$ cat src/rtl/fetch_queue_pkg.sv
// Shared types and constants for the instruction fetch queue.
package fetch_queue_pkg;

  typedef enum logic [1:0] {
    IDLE  = 2'd0,
    WAIT  = 2'd1,
    DRAIN = 2'd2
  } fetch_state_t;

  typedef struct packed {
    logic [31:0] pc;
    logic [31:0] inst;
  } fetch_entry_t;

  localparam logic [31:0] INST_BYTES = 32'd4;

  function automatic logic [31:0] word_align(input logic [31:0] addr);
    return addr & ~(INST_BYTES - 32'd1);
  endfunction

endpackage

$ cat src/rtl/fetch_queue_if.sv
// Memory-side and decoder-side signals of the fetch queue, bundled as one interface.
interface fetch_queue_if;
  logic        mem_req;
  logic [31:0] mem_addr;
  logic        mem_gnt;
  logic        mem_rvalid;
  logic [31:0] mem_rdata;
  logic        redirect;
  logic [31:0] redirect_pc;
  logic        inst_valid;
  logic [31:0] inst;
  logic [31:0] inst_pc;
  logic        inst_ready;

  modport master (
    output mem_req, mem_addr, inst_valid, inst, inst_pc,
    input  mem_gnt, mem_rvalid, mem_rdata, redirect, redirect_pc, inst_ready
  );

  modport slave (
    input  mem_req, mem_addr, inst_valid, inst, inst_pc,
    output mem_gnt, mem_rvalid, mem_rdata, redirect, redirect_pc, inst_ready
  );
endinterface

$ cat src/rtl/fetch_queue_fifo.sv
// Circular buffer of fetched {pc, inst} entries with push, pop and synchronous flush.
module fetch_fifo
  import fetch_queue_pkg::*;
#(
  parameter int DEPTH = 4
) (
  input  logic                   clk,
  input  logic                   rst,
  input  logic                   push,
  input  logic                   pop,
  input  logic                   flush,
  input  fetch_entry_t           push_entry,
  output fetch_entry_t           head_entry,
  output logic [$clog2(DEPTH):0] count
);

  localparam int AW = $clog2(DEPTH);
  localparam logic [AW:0] FULL_COUNT = (AW+1)'(DEPTH);

  fetch_entry_t  mem [DEPTH];
  logic [AW-1:0] head;
  logic [AW-1:0] tail;
  logic          do_push;
  logic          do_pop;

  // A push into a full buffer is only legal when the head leaves in the same cycle.
  assign do_pop     = pop && (count != '0);
  assign do_push    = push && ((count != FULL_COUNT) || do_pop);
  assign head_entry = mem[head];

  always_ff @(posedge clk or posedge rst) begin
    if (rst) begin
      head  <= '0;
      tail  <= '0;
      count <= '0;
      for (int i = 0; i < DEPTH; i++) begin
        mem[i] <= '0;
      end
    end else if (flush) begin
      head  <= '0;
      tail  <= '0;
      count <= '0;
    end else begin
      if (do_push) begin
        mem[tail] <= push_entry;
        tail      <= tail + 1'b1;
      end
      if (do_pop) begin
        head <= head + 1'b1;
      end
      if (do_push && !do_pop) begin
        count <= count + 1'b1;
      end else if (do_pop && !do_push) begin
        count <= count - 1'b1;
      end
    end
  end

endmodule

$ cat src/rtl/fetch_queue.sv
// Instruction fetch unit: one outstanding memory request, DEPTH-entry queue, redirect flush.
// Optional FETCH_QUEUE_BYPASS_EN forwards a response straight to the decoder when the queue is empty.
module fetch_queue
  import fetch_queue_pkg::*;
#(
  parameter int          DEPTH    = 4,
  parameter logic [31:0] RESET_PC = 32'h0000_0000
) (
  input  logic          clk,
  input  logic          rst,
  fetch_queue_if.master bus
);

  localparam int CW = $clog2(DEPTH) + 1;
  localparam logic [CW-1:0] FULL_COUNT = CW'(DEPTH);

  fetch_state_t  state;
  logic [31:0]   fetch_pc;
  logic [31:0]   req_pc;
  logic [CW-1:0] count;
  fetch_entry_t  head_entry;
  fetch_entry_t  resp_entry;
  logic          issue;
  logic          resp_ok;
  logic          bypass_take;
  logic          fifo_push;
  logic          fifo_pop;

  // Requesting only below full guarantees room for the single outstanding response.
  assign bus.mem_req  = !rst && (state == IDLE) && (count < FULL_COUNT) && !bus.redirect;
  assign bus.mem_addr = fetch_pc;
  assign issue        = bus.mem_req && bus.mem_gnt;
  assign resp_ok      = (state == WAIT) && bus.mem_rvalid && !bus.redirect;
  assign resp_entry   = '{pc: req_pc, inst: bus.mem_rdata};

`ifdef FETCH_QUEUE_BYPASS_EN
  logic bypass_active;
  assign bypass_active  = resp_ok && (count == '0);
  assign bypass_take    = bypass_active && bus.inst_ready;
  assign bus.inst_valid = (count != '0) || bypass_active;
  assign bus.inst       = bypass_active ? bus.mem_rdata : head_entry.inst;
  assign bus.inst_pc    = bypass_active ? req_pc : head_entry.pc;
`else
  assign bypass_take    = 1'b0;
  assign bus.inst_valid = (count != '0);
  assign bus.inst       = head_entry.inst;
  assign bus.inst_pc    = head_entry.pc;
`endif

  assign fifo_push = resp_ok && !bypass_take;
  assign fifo_pop  = (count != '0) && bus.inst_ready && !bus.redirect;

  fetch_fifo #(
    .DEPTH(DEPTH)
  ) u_fifo (
    .clk       (clk),
    .rst       (rst),
    .push      (fifo_push),
    .pop       (fifo_pop),
    .flush     (bus.redirect),
    .push_entry(resp_entry),
    .head_entry(head_entry),
    .count     (count)
  );

  // A redirect always wins the next fetch address; an outstanding request is drained, not reused.
  always_ff @(posedge clk or posedge rst) begin
    if (rst) begin
      state    <= IDLE;
      fetch_pc <= word_align(RESET_PC);
      req_pc   <= '0;
    end else begin
      if (bus.redirect) begin
        fetch_pc <= word_align(bus.redirect_pc);
      end else if (issue) begin
        fetch_pc <= fetch_pc + INST_BYTES;
      end
      if (issue) begin
        req_pc <= fetch_pc;
      end
      case (state)
        IDLE: begin
          if (issue) begin
            state <= bus.redirect ? DRAIN : WAIT;
          end
        end
        WAIT: begin
          if (bus.mem_rvalid) begin
            state <= IDLE;
          end else if (bus.redirect) begin
            state <= DRAIN;
          end
        end
        DRAIN: begin
          if (bus.mem_rvalid) begin
            state <= IDLE;
          end
        end
        default: state <= IDLE;
      endcase
    end
  end

endmodule

$ cat src/flat_wrapper.sv
// flat-port wrapper written by rule: the top's interface ports become plain ports
module fetch_queue_flat import fetch_queue_pkg::*;
#(
  parameter int          DEPTH    = 4,
  parameter logic [31:0] RESET_PC = 32'h0000_0000
)
  (clk, rst, bus_mem_req, bus_mem_addr, bus_inst_valid, bus_inst, bus_inst_pc, bus_mem_gnt, bus_mem_rvalid, bus_mem_rdata, bus_redirect, bus_redirect_pc, bus_inst_ready);
  fetch_queue_if bus_i ();
  input  logic clk;
  input  logic rst;
  output wire logic [$bits(bus_i.mem_req)-1:0] bus_mem_req;
  output wire logic [$bits(bus_i.mem_addr)-1:0] bus_mem_addr;
  output wire logic [$bits(bus_i.inst_valid)-1:0] bus_inst_valid;
  output wire logic [$bits(bus_i.inst)-1:0] bus_inst;
  output wire logic [$bits(bus_i.inst_pc)-1:0] bus_inst_pc;
  input wire logic [$bits(bus_i.mem_gnt)-1:0] bus_mem_gnt;
  input wire logic [$bits(bus_i.mem_rvalid)-1:0] bus_mem_rvalid;
  input wire logic [$bits(bus_i.mem_rdata)-1:0] bus_mem_rdata;
  input wire logic [$bits(bus_i.redirect)-1:0] bus_redirect;
  input wire logic [$bits(bus_i.redirect_pc)-1:0] bus_redirect_pc;
  input wire logic [$bits(bus_i.inst_ready)-1:0] bus_inst_ready;
  assign bus_mem_req = bus_i.mem_req;
  assign bus_mem_addr = bus_i.mem_addr;
  assign bus_inst_valid = bus_i.inst_valid;
  assign bus_inst = bus_i.inst;
  assign bus_inst_pc = bus_i.inst_pc;
  assign bus_i.mem_gnt = bus_mem_gnt;
  assign bus_i.mem_rvalid = bus_mem_rvalid;
  assign bus_i.mem_rdata = bus_mem_rdata;
  assign bus_i.redirect = bus_redirect;
  assign bus_i.redirect_pc = bus_redirect_pc;
  assign bus_i.inst_ready = bus_inst_ready;
  fetch_queue #(.DEPTH(DEPTH), .RESET_PC(RESET_PC)) u_core (.clk(clk), .rst(rst), .bus(bus_i));
endmodule
$ cat config.mk
export PLATFORM = asap7
export DESIGN_NAME = fetch_queue_flat
export DESIGN_NICKNAME = d
export VERILOG_FILES = /design/src/rtl/fetch_queue_pkg.sv /design/src/rtl/fetch_queue_if.sv /design/src/rtl/fetch_queue_fifo.sv /design/src/rtl/fetch_queue.sv /design/src/flat_wrapper.sv
export SDC_FILE = /design/constraint.sdc
export NUM_CORES = 1
export LEC_CHECK = 0
export BUFFER_PORTS_ARGS = -buffer_cell BUFx3_ASAP7_75t_R
export CORE_AREA = 1 1 28 21.5
export CORNER = WC
export CTS_CLUSTER_SIZE = 14
export DETAILED_ROUTE_END_ITERATION = 12
export DIE_AREA = 0 0 29 22.5
export PLACE_DENSITY = 0.72
export RECOVER_POWER = 100
export SLEW_MARGIN = 10
export SYNTH_ARGS = -nofsm -noshare
export SYNTH_HDL_FRONTEND = slang
export SYNTH_SLANG_ARGS = --single-unit
$ cat constraint.sdc
# times in ps, capacitances in fF
create_clock -name clk -period 3110 [get_ports clk]
set_input_delay 311 -clock clk [delete_from_list [all_inputs] [get_ports clk]]
set_output_delay 311 -clock clk [all_outputs]
set_load 2 [all_outputs]
==> metrics.yaml <==
status: "finished with violations"
violations: "max-capacitance violations, max-slew violations"
post_cts_resized: 0
h-tree-depth: 1
dieArea_sq_um: 653
finalHoldViolCount: 0
slew_viol_final: 631
viasPerCell: 7.27
post-route-cell-area_sq_um: 274
ios: 168
cp_max_fo: 79
synthArstFlopShare_pct: 100
antenna_cells: 0
cts_setup_buffers: 0
final.setup.tns_ps: 0
dpl_cell_area_sq_um: 267
crit_arrival_ps: 1000
critPathKind: "flop to output pin"
clock_skew_ps: 14.8
first_pass_iters: 4
worst_slew_pin_slew_ps: 873
drc_errors: 0
leakagePower_nw: 2830
irDropWorstVdd_uv: 569
first_iter_violations: 391
fin_ws_ps: 1799
grt.overflow.total: 0
synth_cells: 1708
clock_latency_ps: 137
drv_cap: 1
cts_root_buf: "BUFx8"
layout.nets: 2161
ant_nets: 0
die_h_um: 22.5
final.min_clock_period_ps: 1311
post-place-ws_ps: 2158
gr-usage-all-layers_pct: 9.34
clkSinkCount: 317
hold_path.class: "flop to flop"
grt_first_pass_wirelength_um: 7990
slew_headroom_pct: -173
final_layout_size_suffix_gt1_share_pct: 31.4
core-area_sq_um: 546
yosys.cell_types.count: 35
hold_slack_ps: 101
area_growth_pct: 12.8
ys_seq_area_share_pct: 49.5
avgRoutedWirePerCell_um: 2.25
clk_path_buf_depth: 3
hold_buffers: 0
routed_wl_um: 5120
dr_total_vias: 16600
die-width_um: 29
setup_viol: 0
syn_area_per_cell_sq_um: 0.142
first_global_vias: 15100
cts.reportedPaths.clkPinSlew_ps: 20
regArea_sq_um: 120
dp_hpwl_um: 3210
synth-main-ff-cell: "DFFASRHQNx1"
gp_congestion: 0.556
period_share_pct: 42.1
cts_tree: "built"
numCtsBuffers: 26
cp.required_ps: 2799
fillers: 2744
port-buffer-count: 161
rows: 75
end_kind: "output pin"
ys_warn_count: 1
fin_util_pct: 50.2
startpoint_type: "flop"
clock.fmax_ghz: 0.763
start_util_pct: 44.5
grt_max_degree: 80
power-per-cell-area_nw_per_um2: 920
ys_ff_latch: 317
rsz0062_at_grt: "false"
multi_input_area_sq_um: 103
synth_area_sq_um: 243
-- placed cells by master, fill, tap and decap left out, types with 2 or more instances in the layout --
cell type | synthesis | final
BUFx16f | 0 | 24
OR5x1 | 5 | 5
TIELOx1 | 1 | 4
BUFx8 | 0 | 3
TIEHIx1 | 1 | 317
AO21x1 | 156 | 156
OAI21x1 | 5 | 5
AND4x1 | 9 | 9
AND2x2 | 137 | 137
DFFASRHQNx1 | 317 | 317
OR4x1 | 17 | 17
AND3x1 | 15 | 15
BUFx2 | 138 | 118
OA211x2 | 72 | 72
NAND2x1 | 156 | 156
AO22x1 | 6 | 6
OA21x2 | 154 | 154
XNOR2x2 | 2 | 2
OR3x1 | 23 | 23
OR2x2 | 72 | 72
NOR2x1 | 75 | 75
INVx1 | 176 | 176
AND5x1 | 3 | 3
AOI21x1 | 128 | 128
BUFx3 | 9 | 69
AO221x1 | 6 | 6
AO32x1 | 12 | 12
-- sequential cells by signal, indices dropped and copies added, names as in the netlist --
signal,count
u_core.req_pc,30
u_core.bus.mem_addr,30
u_core.u_fifo.count,3
u_core.u_fifo.tail,2
u_core.u_fifo.head,2
u_core.u_fifo.mem,248
u_core.state,2
-- power by group --
part / total [mW] / internal [mW] / switching (mW)
Sequential: 0.109 / 0.0980 / 0.0104
Clock: 0.0775 / 0.0441 / 0.0332
Combinational: 0.0651 / 0.0323 / 0.0310
Total: 0.252 / 0.174 / 0.0746
-- metrics by stage --
stage	power [mW]	cells
final	0.252	2279
after global routing	0.260	2279
after CTS	0.256	2279
after detailed placement	0.178	2251
after global placement	0.178	2251
after floorplan	0.163	2027
-- path summary, 6_finish.rpt --
kind	to	slack (ps)	startpoint	depth (start not counted)
max	bus_inst[9]	1799	u_core.u_fifo.head[0]	6
min	u_core.u_fifo.mem[245]	101	u_core.u_fifo.mem[245]	2
max reg2reg	u_core.u_fifo.mem[82]	2311	u_core.state[1]	6
min reg2reg	u_core.u_fifo.mem[245]	101	u_core.u_fifo.mem[245]	2
max in group asynchronous	u_core.u_fifo.mem[75]	1864	rst	4
min in group asynchronous	u_core.bus.mem_addr[14]	413	rst	2
-- routing by layer --
| layer | wire length, um | vias to the layer above | GRT usage [%] |
|---|---|---|---|
| M5 | 130 | 0 | 1.40 |
| M4 | 609 | 147 | 2.75 |
| M1 | - | 6014 | - |
| M3 | 2370 | 1060 | 17.9 |
| M2 | 2010 | 9336 | 24.0 |
| M7 | 0 | - | 0 |
| M6 | 0 | 0 | 0 |
-- cells by family after synthesis --
kind of cell / after synthesis / synth area share (%)
other: 2 / 0.0360
and+or+nand+nor: 514 / 18.8
buffers and inverters: 328 / 7.89
AOI/OAI and AO/OA: 544 / 23.6
xor gates and xnor gates: 3 / 0.204
DFF: 317 / 49.5
-- critical path, stage by stage (launching register included) --
cell	delay, ps
DFFASRHQNx1	142
BUFx2	178
BUFx2	272
NOR2x1	86
AO21x1	47
AO21x1	40
BUFx2	38
-- synthesized netlist by cell type (all sizes together), types with 6 or more instances --
library cell	number	area (sq um)
AO22	6	0.787
AO21	156	13.6
INV	176	7.70
DFFASRHQN	317	120
OR4	17	1.74
NOR2	75	6.56
AOI21	128	14.9
AND2	137	12.0
OA211	72	8.40
OA21	154	15.7
BUF	152	11.5
AND4	9	0.919
AO221	6	0.875
AND3	15	1.31
OR3	24	2.11
NAND2	156	13.6
AO32	12	1.40
OR2	72	6.30
-- final cells by class --
type                            instances  share of cell area, %
Clock buffer                           27                   3.00
Clock inverter                          1                 0.0319
Inverter                              176                   2.81
Multi-Input combinational cell       1061                   37.8
Sequential cell                       317                   43.9
Tap cell                              188                   2.00
Tie cell                              321                   5.13
Timing Repair Buffer                  188                   5.39
(Power assumes the default switching activity.)
